`config.mk`:
```
export PLATFORM = ihp-sg13g2
export DESIGN_NAME = mem_access_unit
export DESIGN_NICKNAME = d
export VERILOG_FILES = /design/src/rtl/mem_access_unit_pkg.sv /design/src/rtl/mem_access_unit_load_ext.sv /design/src/rtl/mem_access_unit.sv
export SDC_FILE = /design/constraint.sdc
export NUM_CORES = 1
export LEC_CHECK = 0
export ABC_AREA = 1
export BUFFER_PORTS_ARGS = -buffer_cell sg13g2_buf_2
export CAP_MARGIN = 20
export CORE_MARGIN = 20
export CORE_UTILIZATION = 50
export CTS_CLUSTER_DIAMETER = 200
export DETAILED_ROUTE_END_ITERATION = 12
export PLACE_DENSITY_LB_ADDON = 0.1
export SYNTH_ARGS = -nofsm -noshare
export SYNTH_HDL_FRONTEND = slang
export SYNTH_SLANG_ARGS = --single-unit
```
`constraint.sdc`:
```
create_clock -name clk -period 1.5 [get_ports clk]
set_input_delay 0 -clock clk [delete_from_list [all_inputs] [get_ports clk]]
set_output_delay 0 -clock clk [all_outputs]
set_load 0.005 [all_outputs]
```
`src/rtl/mem_access_unit_pkg.sv`:
```
// Shared configuration for the memory-stage access unit: data width,
// RAM port encodings, RV32I load/store funct3 codes and FSM state type.
package mem_access_unit_pkg;

  localparam int unsigned XLEN = 32;

  localparam logic [XLEN-1:0] ZERO_32BIT = '0;

  localparam logic READ_ENABLE  = 1'b1;
  localparam logic WRITE_ENABLE = 1'b1;

  localparam logic [2:0] STORE_B = 3'b001;
  localparam logic [2:0] STORE_H = 3'b010;
  localparam logic [2:0] STORE_W = 3'b100;

  localparam logic [2:0] LB  = 3'b000;
  localparam logic [2:0] LH  = 3'b001;
  localparam logic [2:0] LW  = 3'b010;
  localparam logic [2:0] LBU = 3'b100;
  localparam logic [2:0] LHU = 3'b101;
  localparam logic [2:0] SB  = 3'b000;
  localparam logic [2:0] SH  = 3'b001;
  localparam logic [2:0] SW  = 3'b010;

  typedef enum logic [1:0] {
    S_IDLE,
    S_ISSUE,
    S_CAPTURE,
    S_RESP
  } mau_state_e;

  // RAM write_size encoding for a store funct3.
  function automatic logic [2:0] store_size(input logic [2:0] funct3);
    case (funct3[1:0])
      2'b00:   store_size = STORE_B;
      2'b01:   store_size = STORE_H;
      default: store_size = STORE_W;
    endcase
  endfunction

endpackage

```
`src/rtl/mem_access_unit_load_ext.sv`:
```
// Load data extension: sign- or zero-extends the raw little-endian RAM word
// according to the load funct3. The byte at the access address is in [7:0].
module load_ext
  import mem_access_unit_pkg::*;
(
  input  logic [2:0]      funct3,
  input  logic [XLEN-1:0] raw,
  output logic [XLEN-1:0] ext
);

  // Select the extension mode from funct3.
  always_comb begin
    ext = raw;
    case (funct3)
      LB:      ext = {{24{raw[7]}}, raw[7:0]};
      LBU:     ext = {24'h0, raw[7:0]};
      LH:      ext = {{16{raw[15]}}, raw[15:0]};
      LHU:     ext = {16'h0, raw[15:0]};
      LW:      ext = raw;
      default: ext = raw;
    endcase
  end

endmodule

```
`src/rtl/mem_access_unit.sv`:
```
// Memory-stage initiator: accepts one load/store at a time, checks funct3,
// alignment and range, drives the RAM for one issue cycle and returns one
// registered response per request.
module mem_access_unit
  import mem_access_unit_pkg::*;
#(
  parameter logic [31:0] MEM_BASE  = 32'h0000_0000,
  parameter logic [15:0] MEM_DEPTH = 16'hffff
) (
  input  logic            clk,
  input  logic            rst_n,
  input  logic            req_valid,
  output logic            req_ready,
  input  logic            req_we,
  input  logic [2:0]      req_funct3,
  input  logic [XLEN-1:0] req_addr,
  input  logic [XLEN-1:0] req_wdata,
  output logic            rsp_valid,
  input  logic            rsp_ready,
  output logic [XLEN-1:0] rsp_data,
  output logic            rsp_err,
  output logic            ram_en,
  output logic            read_flag,
  output logic [XLEN-1:0] read_addr,
  input  logic [XLEN-1:0] read_data,
  output logic            write_flag,
  output logic [XLEN-1:0] write_addr,
  output logic [XLEN-1:0] write_data,
  output logic [2:0]      write_size
);

  mau_state_e state, state_n;

  logic            we_q;
  logic [2:0]      funct3_q;
  logic [XLEN-1:0] addr_q;
  logic [XLEN-1:0] wdata_q;
  logic [XLEN-1:0] rsp_data_q;
  logic            rsp_err_q;

  logic [XLEN-1:0] load_word;

  logic [32:0] span;
  logic [32:0] last_byte;
  logic [32:0] mem_last;
  logic        illegal;
  logic        misaligned;
  logic        range_err;
  logic        req_err;

  load_ext u_load_ext (
    .funct3 (funct3_q),
    .raw    (read_data),
    .ext    (load_word)
  );

  // Request error check. 33-bit arithmetic keeps addr+3 near the top of the
  // address space from wrapping back into range; loads always span 4 bytes
  // because the RAM fetches a whole word.
  always_comb begin
    span = 33'd3;
    if (req_we) begin
      case (req_funct3[1:0])
        2'b00:   span = 33'd0;
        2'b01:   span = 33'd1;
        default: span = 33'd3;
      endcase
    end
    last_byte = {1'b0, req_addr} + span;
    mem_last  = {1'b0, MEM_BASE} + {17'h0, MEM_DEPTH} - 33'd1;
    range_err = ({1'b0, req_addr} < {1'b0, MEM_BASE}) || (last_byte > mem_last);
    if (req_we) illegal = (req_funct3 >= 3'b011);
    else        illegal = (req_funct3 == 3'b011) || (req_funct3 == 3'b110) ||
                          (req_funct3 == 3'b111);
    misaligned = ((req_funct3[1:0] == 2'b01) && req_addr[0]) ||
                 ((req_funct3[1:0] == 2'b10) && (req_addr[1:0] != 2'b00));
    req_err = illegal || misaligned || range_err;
  end

  // State register, request latch and registered response.
  always_ff @(posedge clk) begin
    if (!rst_n) begin
      state      <= S_IDLE;
      we_q       <= 1'b0;
      funct3_q   <= '0;
      addr_q     <= '0;
      wdata_q    <= '0;
      rsp_data_q <= '0;
      rsp_err_q  <= 1'b0;
    end else begin
      state <= state_n;
      case (state)
        S_IDLE: begin
          if (req_valid) begin
            we_q       <= req_we;
            funct3_q   <= req_funct3;
            addr_q     <= req_addr;
            wdata_q    <= req_wdata;
            rsp_data_q <= '0;
            rsp_err_q  <= req_err;
          end
        end
        S_CAPTURE: rsp_data_q <= load_word;
        S_RESP: begin
          if (rsp_ready) begin
            rsp_data_q <= '0;
            rsp_err_q  <= 1'b0;
          end
        end
        default: ;
      endcase
    end
  end

  // Next-state logic and state-decoded outputs; RAM outputs only in ISSUE.
  always_comb begin
    state_n    = state;
    req_ready  = 1'b0;
    rsp_valid  = 1'b0;
    ram_en     = 1'b0;
    read_flag  = 1'b0;
    read_addr  = ZERO_32BIT;
    write_flag = 1'b0;
    write_addr = ZERO_32BIT;
    write_data = ZERO_32BIT;
    write_size = '0;
    case (state)
      S_IDLE: begin
        req_ready = rst_n;
        if (req_valid) state_n = req_err ? S_RESP : S_ISSUE;
      end
      S_ISSUE: begin
        ram_en = 1'b1;
        if (we_q) begin
          write_flag = WRITE_ENABLE;
          write_addr = addr_q;
          write_data = wdata_q;
          write_size = store_size(funct3_q);
          state_n    = S_RESP;
        end else begin
          read_flag = READ_ENABLE;
          read_addr = addr_q;
          state_n   = S_CAPTURE;
        end
      end
      S_CAPTURE: state_n = S_RESP;
      S_RESP: begin
        rsp_valid = 1'b1;
        if (rsp_ready) state_n = S_IDLE;
      end
      default: state_n = S_IDLE;
    endcase
  end

  assign rsp_data = rsp_data_q;
  assign rsp_err  = rsp_err_q;

endmodule

```
== Word level (Yosys, flattened, before mapping) ==
Cells that the tools add are included.
Word-level totals
  output and inout bits: 137
  register bits after elaboration: 103
Cells by class
  multiplexer cells: 31
  reduce and logical (&&, ||, !) cells: 18
  equality and inequality tests: 14
  add/subtract/negate cells: 1
  order comparisons: 2
Operators with widths (count)
  $mux 32: 8
  $pmux 32 s4: 1
  $pmux 32 s3: 1
  $add 32x33->33: 1
  $gt 33x16->1 const B: 1
  $mux 33: 1
  $eq 3x3->1 const B: 4
  $mux 1: 11
  $pmux 2 s4: 1
  $eq 2x1->1 const B: 3
  $eq 2x2->1 const B: 3
  $logic_not 2->1: 3
  $mux 2: 3
  $mux 3: 2
  $pmux 3 s2: 1
  $reduce_and 3->1: 2
  $logic_or 1x1->1: 5
  $ne 2x2->1 const B: 2
  $pmux 2 s2: 1
  $reduce_and 2->1: 2
  $reduce_bool 2->1: 2
  $eq 3x1->1 const B: 1
  $eq 3x2->1 const B: 1
  $ge 3x2->1 const B: 1
  4 further kinds: 5

== Longest topological paths before layout ==
Gate-level depths: netlist of run 1.
  depth in word-level cells: 9
  mapped depth: 15

== By module ==
From an unflattened synthesis of run 1, not the netlist that was laid out.
Unflattened totals
  cell total of the unflattened synthesis: 680
  area, all modules: 10046.9 µm²
Modules (own cells, without submodules)
  mem_access_unit: sequential area each 5045.8 µm², area an instance 9460.9 µm², instances 1, cells each 611
  load_ext: sequential area each 0.0 µm², area an instance 586.1 µm², instances 1, cells each 69

== Worst setup path after synthesis of run 1 ==
No wires, ideal clock.
  path kind: reg-to-reg
  start: register funct3_q[1]
  end: register rsp_data_q[23], in the netlist rsp_data[23]
  stages on the path, launching flop included: 11
  data required time: 1373 ps
  clock period less this slack: 1155 ps
  data arrival time: 1029 ps
  library setup time: 127 ps
  path slack: 345 ps
  path through: dfrbpq_1 > buf_2 > nor2_1 > buf_2 > nand3_1 > buf_2 > o21ai_1 > buf_2 > buf_2 > o21ai_1 > a21oi_1
On the way
  word-level cells in the longest chain between the ends: 3
  elaborated cells on any way between the ends: 6
  those cells by class: eq/ne: 3; mux: 2; reduce/logical: 1
Ends and longest elaborated chain
  start: declaration: line mem_access_unit.sv:35  | logic [2:0] funct3_q;
  start signal: assignment: line mem_access_unit.sv:96  | funct3_q <= req_funct3;
  $eq 3x3->1, or another cell as far along: line mem_access_unit_load_ext.sv:14  | case (funct3)
  $pmux 32 s4 *: line mem_access_unit_load_ext.sv:14
  $pmux 32 s3 *: line mem_access_unit.sv:92  | case (state)
  end signal: assignment: line mem_access_unit.sv:103  | S_CAPTURE: rsp_data_q <= load_word;
  end: declaration: line mem_access_unit.sv:38  | logic [XLEN-1:0] rsp_data_q;
Every way passes the cells marked *; elsewhere a longest branch is shown, timed or not.
A chain may end at the register's enable or synchronous reset.

== Worst setup path in the final report of run 1 ==
  start: input req_addr[1]
  end: register state[1]
On the way
  word-level cells in the longest chain between the ends: 8
  elaborated cells on any way between the ends: 10
  those cells by class: add/sub: 1; order compare: 1; mux: 3; reduce/logical: 5
Ends and longest elaborated chain
  start: declaration: line mem_access_unit.sv:16  | input logic [XLEN-1:0] req_addr,
  parallel branches: the longest is 4 deep, another holds $add 32x33->33
  $logic_or 1x1->1 *: line mem_access_unit.sv:77  | req_err = illegal || misaligned || range_err;
  $mux 2 * (2 in series): line mem_access_unit.sv:130  | if (req_valid) state_n = req_err ? S_RESP : S_ISSUE;
  $pmux 2 s4 *: line mem_access_unit.sv:127  | case (state)
  end signal: assignment: line mem_access_unit.sv:91  | state <= state_n;
  end: declaration: line mem_access_unit.sv:32  | mau_state_e state, state_n;
Every way passes the cells marked *. The select of a mux whose other input is x is not followed.

==> results of run 1 <==
==> kinds of logic after synthesis <==
group | after synthesis
other cells | 1
compound gates | 206
simple gates | 249
xor+xnor | 2
buf+inv | 165
flops | 103
==> layout by cell type, fill, tap and decap left out <==
master,count
sg13g2_nor2_2,11
sg13g2_nor3_2,3
sg13g2_dlygate4sd3_1,92
sg13g2_nand4_1,2
sg13g2_nand2_2,9
sg13g2_xnor2_1,2
sg13g2_tiehi,103
sg13g2_a21oi_2,1
sg13g2_nor2b_1,5
sg13g2_buf_2,242
sg13g2_dlygate4sd2_1,3
sg13g2_a221oi_1,1
sg13g2_a22oi_1,8
sg13g2_buf_1,70
sg13g2_and3_1,1
sg13g2_inv_1,120
sg13g2_nor2_1,120
sg13g2_inv_2,5
sg13g2_a21oi_1,99
sg13g2_buf_4,5
sg13g2_buf_8,1
sg13g2_nand2_1,74
sg13g2_nand2b_1,5
sg13g2_buf_16,16
sg13g2_o21ai_1,97
sg13g2_nand3_1,15
sg13g2_nor3_1,3
sg13g2_nor4_1,1
sg13g2_dfrbpq_1,103
==> power by group <==
group / switching [W] / total, W / internal, W
clock network: 0.000832 / 0.00245 / 0.00161
registers: 0.0000693 / 0.00415 / 0.00408
logic: 0.000636 / 0.00112 / 0.000479
total: 0.00154 / 0.00771 / 0.00617
==> metrics by stage <==
step	setup WS (ns)	utilization
after floorplan	0.345	-
after global placement	0.238	0.684
after detailed placement	0.216	0.684
after CTS	0.0149	0.807
after global routing	-0.0437	0.807
final	0.0833	0.807
==> registers in the layout (all words and copies together) (netlist names) <==
signal and flops:
addr_q 32, funct3_q 3, rsp_data 32, rsp_err 1
state 2, wdata_q 32, we_q 1
==> worst max path at each step <==
stage | cells past startpoint | from | endpoint | slack, ns
global route | 9 | state[0]$_SDFFE_PN0P_ | write_addr[11] | -0.04
finish | 16 | req_addr[1] | state[1]$_SDFFE_PN0P_ | 0.08
detailed placement | 14 | req_addr[3] | state[1]$_SDFFE_PN0P_ | 0.22
global placement | 14 | req_addr[3] | state[1]$_SDFFE_PN0P_ | 0.24
floorplan | 10 | funct3_q[1]$_SDFFE_PN0P_ | rsp_data[23]$_SDFFE_PN0P_ | 0.34
CTS | 9 | state[0]$_SDFFE_PN0P_ | write_addr[12] | 0.01
==> worst max-delay path, cell delays in order <==
cell	delay, ns
sg13g2_dlygate4sd3_1	0.34
sg13g2_buf_2	0.09
sg13g2_inv_1	0.05
sg13g2_nand3_1	0.07
sg13g2_nand2_2	0.06
sg13g2_nor2_2	0.09
sg13g2_nand3_1	0.13
sg13g2_nor3_2	0.19
sg13g2_buf_1	0.11
sg13g2_nand3_1	0.08
sg13g2_nor2_2	0.08
sg13g2_nor2_2	0.04
sg13g2_nor2_2	0.06
sg13g2_nand3_1	0.08
sg13g2_nand2_1	0.06
sg13g2_a21oi_2	0.05
==> per-layer routing <==
layer / share of wire / track usage / vias up / wire length [um]
Metal3: 0.40 / 0.167 / 205 / 11800
Metal1: - / - / 3257 / -
Metal5: 0.000034 / 0 / - / 1
Metal2: 0.55 / 0.320 / 2803 / 16300
Metal4: 0.051 / 0.00424 / 2 / 1510
==> cell type report <==
type | instances | area [um2]
clock inverters | 9 | 49.0
inverters | 116 | 640
multi-input cells | 457 | 3900
clock buffers | 17 | 749
flip-flops and latches | 103 | 5050
tie cells | 103 | 748
repair buffers | 412 | 4320
fillers | 784 | 3690
==> timing repair <==
action,in CTS,in global routing
gates resized for setup,3,14
hold buffers,95,0
endpoints found under the hold margin,94,0
endpoints found under the setup margin,16,65
pin swaps,0,8
setup buffers,0,5
==> metrics.txt, run 1 <==
# TYPE chip_impl_metric gauge
chip_impl_metric{name="drt_pass1_iterations",unit=""} 4
chip_impl_metric{name="ys_seq_area_frac",unit=""} 0.508
chip_impl_metric{name="syn_area",unit="um2"} 9940
chip_impl_metric{name="worst_hold_path.num_cells",unit=""} 5
chip_impl_metric{name="grt_max_degree",unit=""} 17
chip_impl_info{name="sort_of_element_at_the_end_of_the_critical_path",value="flip-flop"} 1
chip_impl_info{name="combinational_family_with_the_most_area_after_synthesis",value="simple AND/OR/NAND/NOR gates"} 1
chip_impl_metric{name="route.antenna.remaining_nets",unit=""} 0
chip_impl_metric{name="die_area",unit="um2"} 32800
chip_impl_metric{name="tritoncts.num_buffers",unit=""} 17
chip_impl_metric{name="synth_compound_area_frac",unit=""} 0.191
chip_impl_info{name="synth_top_area_cell",value="sg13g2_dfrbpq_1"} 1
chip_impl_metric{name="taps",unit=""} 0
chip_impl_metric{name="number_of_antenna_violations_at_the_first_check_in_global_routing",unit=""} 0
chip_impl_metric{name="first_global_vias",unit=""} 6244
chip_impl_metric{name="setup_viol_count_final",unit=""} 0
chip_impl_metric{name="synthToLayoutAreaGrowth",unit="%"} 55.4
chip_impl_metric{name="cells_on_worst_reg2reg_path",unit=""} 9
chip_impl_info{name="status",value="finished, violations left"} 1
chip_impl_info{name="worstHoldPathType",value="input pin to flip-flop"} 1
chip_impl_metric{name="total_leakage_power",unit="nW"} 356
chip_impl_metric{name="r2r_setup_slack",unit="ns"} 0.12
chip_impl_metric{name="synth.avg_cell_area",unit="um2"} 13.7
chip_impl_metric{name="numClockSinks",unit=""} 103
chip_impl_metric{name="synth-seq-cells",unit=""} 103
chip_impl_metric{name="post_layout_cell_count",unit=""} 1217
chip_impl_metric{name="grt.total_usage",unit=""} 0.118
chip_impl_metric{name="die-height",unit="um"} 181
chip_impl_metric{name="p_per_area",unit="nW/um2"} 499
chip_impl_metric{name="synthCells",unit=""} 726
chip_impl_info{name="sort_of_element_at_the_start_of_the_critical_path",value="input pin"} 1
chip_impl_info{name="crit_type",value="input pin to flip-flop"} 1
chip_impl_metric{name="final_nets",unit=""} 1314
chip_impl_metric{name="grt_overflow",unit=""} 0
chip_impl_metric{name="die_x",unit="um"} 181
chip_impl_metric{name="ir_worst_vdd",unit="mV"} 6.25
chip_impl_metric{name="wl_per_cell",unit="um"} 24.3
chip_impl_info{name="yosys-top-cells-count",value="sg13g2_nor2_1, sg13g2_inv_1, sg13g2_dfrbpq_1, sg13g2_a21oi_1, sg13g2_o21ai_1"} 1
chip_impl_metric{name="drv_cap",unit=""} 0
chip_impl_metric{name="grt_pass1_wl",unit="mm"} 44.2
chip_impl_metric{name="core_area",unit="um2"} 19100
chip_impl_metric{name="post_route_cells_drive_above_1_share",unit=""} 0.241
chip_impl_metric{name="finalPower",unit="W"} 0.00771
chip_impl_metric{name="max_slew_violations",unit=""} 0
chip_impl_metric{name="numPortBuffers",unit=""} 240
chip_impl_metric{name="yosysWarnings",unit=""} 1
chip_impl_info{name="hold_end",value="rsp_data[31]$_SDFFE_PN0P_"} 1
chip_impl_metric{name="achievable-frequency",unit="MHz"} 706
chip_impl_metric{name="hold_slack",unit="ns"} 0.0180
chip_impl_metric{name="period_minus_slack",unit="ns"} 1.42
chip_impl_metric{name="n_antenna_cell",unit=""} 0
chip_impl_metric{name="detail_route.drc_violations",unit=""} 0
chip_impl_info{name="r2r-start",value="state[1]$_SDFFE_PN0P_"} 1
chip_impl_metric{name="final_skew",unit="ns"} 0.0114
chip_impl_metric{name="yosys.area_share.xor_xnor",unit=""} 0.00292
chip_impl_metric{name="gp_congestion",unit=""} 0.592
chip_impl_info{name="post-synth-top-count-cell",value="sg13g2_nor2_1"} 1
chip_impl_metric{name="worst_ep_required_time",unit="ns"} 1.67
chip_impl_metric{name="postRouteWirelength",unit="mm"} 29.6
chip_impl_info{name="failed_checks",value="fanout limit"} 1
chip_impl_metric{name="slew_headroom",unit=""} 0.888
chip_impl_info{name="clk_root_buffer_cell",value="sg13g2_buf_8"} 1
chip_impl_metric{name="place.detailed.hpwl",unit="mm"} 21.3
chip_impl_metric{name="vias_per_cell",unit=""} 5.15
chip_impl_metric{name="synthDistinctLibCells",unit=""} 24
chip_impl_metric{name="depth_of_the_cts_h_tree",unit=""} 4
chip_impl_info{name="tritoncts",value="built"} 1
chip_impl_info{name="regToRegEndpoint",value="wdata_q[10]$_SDFFE_PN0P_"} 1
chip_impl_info{name="synth.area.top_cells",value="sg13g2_dfrbpq_1, sg13g2_nor2_1, sg13g2_a21oi_1, sg13g2_o21ai_1, sg13g2_inv_1"} 1
chip_impl_metric{name="cts_max_path_buffers",unit=""} 2
chip_impl_metric{name="initialDrtViolationCount",unit=""} 377
chip_impl_metric{name="cts_clk_pin_slew_worst_paths",unit="ns"} 0.03
chip_impl_metric{name="finalHoldViolCount",unit=""} 0
chip_impl_metric{name="postLayoutCellArea",unit="um2"} 15500
chip_impl_metric{name="crit_fanout",unit=""} 6
chip_impl_metric{name="vias",unit=""} 6267
chip_impl_metric{name="yosys.area.top_type_share",unit=""} 0.508
chip_impl_metric{name="dpl.cell_count",unit=""} 1097
chip_impl_metric{name="placementRows",unit=""} 36
chip_impl_metric{name="setup-tns-final",unit="ns"} 0
chip_impl_metric{name="insertion_delay",unit="ns"} 0.29
chip_impl_metric{name="post_route_fraction_of_the_period_consumed_by_the_critical_path",unit=""} 0.944
chip_impl_metric{name="worst_ep_arrival_time",unit="ns"} 1.59
chip_impl_info{name="hold_path_startpoint",value="read_data[31]"} 1
chip_impl_metric{name="start_util",unit=""} 0.519
chip_impl_metric{name="top_level_ports",unit=""} 241
chip_impl_metric{name="dpl_cell_area",unit="um2"} 13100
chip_impl_metric{name="synth_simple_gate_area_frac",unit=""} 0.197
chip_impl_info{name="synth_top_flop_cell",value="sg13g2_dfrbpq_1"} 1
chip_impl_metric{name="synth.area.mux_share",unit=""} 0
chip_impl_metric{name="worst_margin_slew",unit="ns"} 0.280
chip_impl_metric{name="max_fanout_violation_count",unit=""} 1
(Power assumes the default switching activity.)
==> inputs of run 2 (changes only) <==
==> constraint.sdc (replaced) <==
create_clock -name clk -period 1.5 [get_ports clk]
set_input_delay 0 -clock clk [delete_from_list [all_inputs] [get_ports clk]]
set_output_delay 0 -clock clk [all_outputs]
set_load 0.02 [all_outputs]
==> run 2 against run 1 <==
Compared with the run above: the flow still finishes with violations (fanout limit); non-clock buffer count grew 6; final cell count grew 0.49%; global-route usage up 0.36 points.
==> metrics.txt, run 2 (same netlist as run 1, synthesis figures left out) <==
# TYPE chip_impl_metric gauge
chip_impl_metric{name="grt_pass1_wl",unit="mm"} 45.0
chip_impl_metric{name="die-height",unit="um"} 181
chip_impl_metric{name="ir_worst_vdd",unit="mV"} 11.4
chip_impl_info{name="mostFrequentLayoutCell",value="sg13g2_buf_2"} 1
chip_impl_metric{name="crit_fanout",unit=""} 8
chip_impl_metric{name="core_area",unit="um2"} 19100
chip_impl_info{name="sort_of_element_at_the_end_of_the_critical_path",value="flip-flop"} 1
chip_impl_metric{name="die_x",unit="um"} 181
chip_impl_metric{name="max_stage_delay",unit="ns"} 0.39
chip_impl_metric{name="postLayoutCellArea",unit="um2"} 15600
chip_impl_metric{name="vias",unit=""} 6364
chip_impl_metric{name="post_route_fraction_of_the_period_consumed_by_the_critical_path",unit=""} 0.956
chip_impl_metric{name="finalHoldViolCount",unit=""} 0
chip_impl_metric{name="n_antenna_cell",unit=""} 0
chip_impl_metric{name="final_core_util",unit=""} 0.813
chip_impl_metric{name="final_nets",unit=""} 1320
chip_impl_metric{name="numPortBuffers",unit=""} 240
chip_impl_metric{name="depth_of_the_cts_h_tree",unit=""} 4
chip_impl_metric{name="max_fanout_violation_count",unit=""} 1
chip_impl_metric{name="die_area",unit="um2"} 32800
chip_impl_metric{name="slew_headroom",unit=""} 0.860
chip_impl_metric{name="start_util",unit=""} 0.519
chip_impl_metric{name="dpl_cell_area",unit="um2"} 13100
chip_impl_metric{name="grt_max_degree",unit=""} 17
chip_impl_info{name="clk_root_buffer_cell",value="sg13g2_buf_8"} 1
chip_impl_metric{name="worst_margin_slew",unit="ns"} 0.351
chip_impl_metric{name="drt_pass1_iterations",unit=""} 5
chip_impl_info{name="crit_type",value="flip-flop to flip-flop"} 1
chip_impl_metric{name="worst_ep_arrival_time",unit="ns"} 1.61
chip_impl_metric{name="insertion_delay",unit="ns"} 0.30
chip_impl_metric{name="initialDrtViolationCount",unit=""} 372
chip_impl_info{name="cp_common_cell",value="sg13g2_buf_4"} 1
chip_impl_metric{name="taps",unit=""} 0
chip_impl_metric{name="gp_congestion",unit=""} 0.592
chip_impl_metric{name="max_slew_violations",unit=""} 0
chip_impl_metric{name="finalPower",unit="W"} 0.00783
chip_impl_metric{name="cts_max_path_buffers",unit=""} 2
chip_impl_info{name="layout.cells.most_common_list",value="sg13g2_buf_2, sg13g2_nor2_1, sg13g2_inv_1"} 1
chip_impl_metric{name="place.detailed.hpwl",unit="mm"} 21.0
chip_impl_metric{name="cts_clk_pin_slew_worst_paths",unit="ns"} 0.03
chip_impl_metric{name="wl_metal2",unit="mm"} 17.0
chip_impl_metric{name="fillers",unit=""} 774
chip_impl_info{name="critical-path-slowest-cell",value="sg13g2_dlygate4sd3_1"} 1
chip_impl_metric{name="first_global_vias",unit=""} 6229
chip_impl_metric{name="detail_route.drc_violations",unit=""} 0
chip_impl_metric{name="placementRows",unit=""} 36
chip_impl_metric{name="postRouteWirelength",unit="mm"} 30.5
chip_impl_metric{name="post_route_cells_drive_above_1_share",unit=""} 0.245
chip_impl_metric{name="drv_cap",unit=""} 0
chip_impl_info{name="sort_of_element_at_the_start_of_the_critical_path",value="flip-flop"} 1
chip_impl_metric{name="vias_per_cell",unit=""} 5.20
chip_impl_metric{name="wl_per_cell",unit="um"} 24.9
chip_impl_metric{name="top_level_ports",unit=""} 241
chip_impl_metric{name="number_of_antenna_violations_at_the_first_check_in_global_routing",unit=""} 0
chip_impl_metric{name="dpl.cell_count",unit=""} 1097
chip_impl_metric{name="achievable-frequency",unit="MHz"} 697
chip_impl_metric{name="metal4_length",unit="mm"} 1.39
chip_impl_metric{name="final_skew",unit="ns"} 0.0141
chip_impl_metric{name="period_minus_slack",unit="ns"} 1.43
chip_impl_metric{name="tritoncts.num_buffers",unit=""} 17
chip_impl_metric{name="hold_slack",unit="ns"} 0.0203
chip_impl_info{name="tritoncts",value="built"} 1
chip_impl_metric{name="worst_ep_required_time",unit="ns"} 1.68
chip_impl_metric{name="numClockSinks",unit=""} 103
chip_impl_metric{name="synthToLayoutAreaGrowth",unit="%"} 56.5
chip_impl_metric{name="route.antenna.remaining_nets",unit=""} 0
chip_impl_metric{name="grt.total_usage",unit=""} 0.122
chip_impl_info{name="status",value="finished, violations left"} 1
chip_impl_metric{name="post_layout_cell_count",unit=""} 1223
chip_impl_metric{name="p_per_area",unit="nW/um2"} 503
chip_impl_info{name="worstHoldPathType",value="input pin to flip-flop"} 1
chip_impl_info{name="failed_checks",value="fanout limit"} 1
chip_impl_metric{name="setup_viol_count_final",unit=""} 0
chip_impl_metric{name="metal3_length",unit="mm"} 12.1
chip_impl_metric{name="r2r_setup_slack",unit="ns"} 0.07
chip_impl_info{name="cp_cell_sequence",value="nor2_1 > inv_1 > nor2_2 > inv_2 > buf_8 > buf_4 > buf_4 > o21ai_1 > a21oi_1 > dlygate4sd3_1"} 1
chip_impl_metric{name="grt_overflow",unit=""} 0
chip_impl_metric{name="total_leakage_power",unit="nW"} 350
==> run 2: cell types whose count changed in the layout (fill, tap and decap cells not counted), sizes merged <==
cell / previous run / this run
buf: 334 / 337
dlygate4sd3: 92 / 98
dlygate4sd2: 3 / 0
==> run 2: path summary, 6_finish.rpt <==
check / from / to / depth (start not counted)
min: read_data[29] / rsp_data[29]$_SDFFE_PN0P_ / 5
max: state[0]$_SDFFE_PN0P_ / wdata_q[8]$_SDFFE_PN0P_ / 10
max reg2reg: state[0]$_SDFFE_PN0P_ / wdata_q[8]$_SDFFE_PN0P_ / 10
min reg2reg: wdata_q[31]$_SDFFE_PN0P_ / wdata_q[31]$_SDFFE_PN0P_ / 2
==> run 2: report_power, final <==
part	total, W	switching, W	internal, W
registers	0.00415	0.0000709	0.00408
clock network	0.00246	0.000842	0.00161
logic	0.00122	0.000725	0.000498
total	0.00783	0.00164	0.00619
==> run 2: critical path, delay by kind of cell (launching register included) <==
family	cells	cell delay, ns
AOI/OAI and AO/OA	2	0.14
buffers and inverters	6	0.81
DFF	1	0.20
and+or+nand+nor	2	0.17
==> run 2: per-stage QoR <==
stage                     worst slack [ns]  setup TNS, ns
after global routing              -0.00458       -0.00458
after detailed placement             0.224              0
after floorplan                      0.264              0
final                               0.0661              0
after global placement               0.237              0
after CTS                          0.00361              0
==> run 2: cell type report <==
type | count | area [um2] | area share
Clock inverter | 9 | 49.0 | 0.00315
Sequential cell | 103 | 5050 | 0.324
Tie cell | 103 | 748 | 0.0481
Clock buffer | 17 | 749 | 0.0482
Multi-Input combinational cell | 457 | 3890 | 0.250
Timing Repair Buffer | 418 | 4430 | 0.285
Inverter | 116 | 642 | 0.0413
==> run 2: routing by layer <==
layer,vias to the layer above,part of all wire,track usage
Metal1,3272,-,-
Metal2,2884,0.56,0.335
Metal4,0,0.046,0.00355
Metal3,208,0.40,0.169
Metal5,-,0,0
==> run 2: timing repair <==
action | 4_1_cts | 5_1_grt
setup endpoints to repair | 22 | 52
hold endpoints to repair | 96 | 0
setup buffers | 0 | 2
gates resized for setup | 1 | 11
pin swaps | 0 | 6
hold buffers | 98 | 0
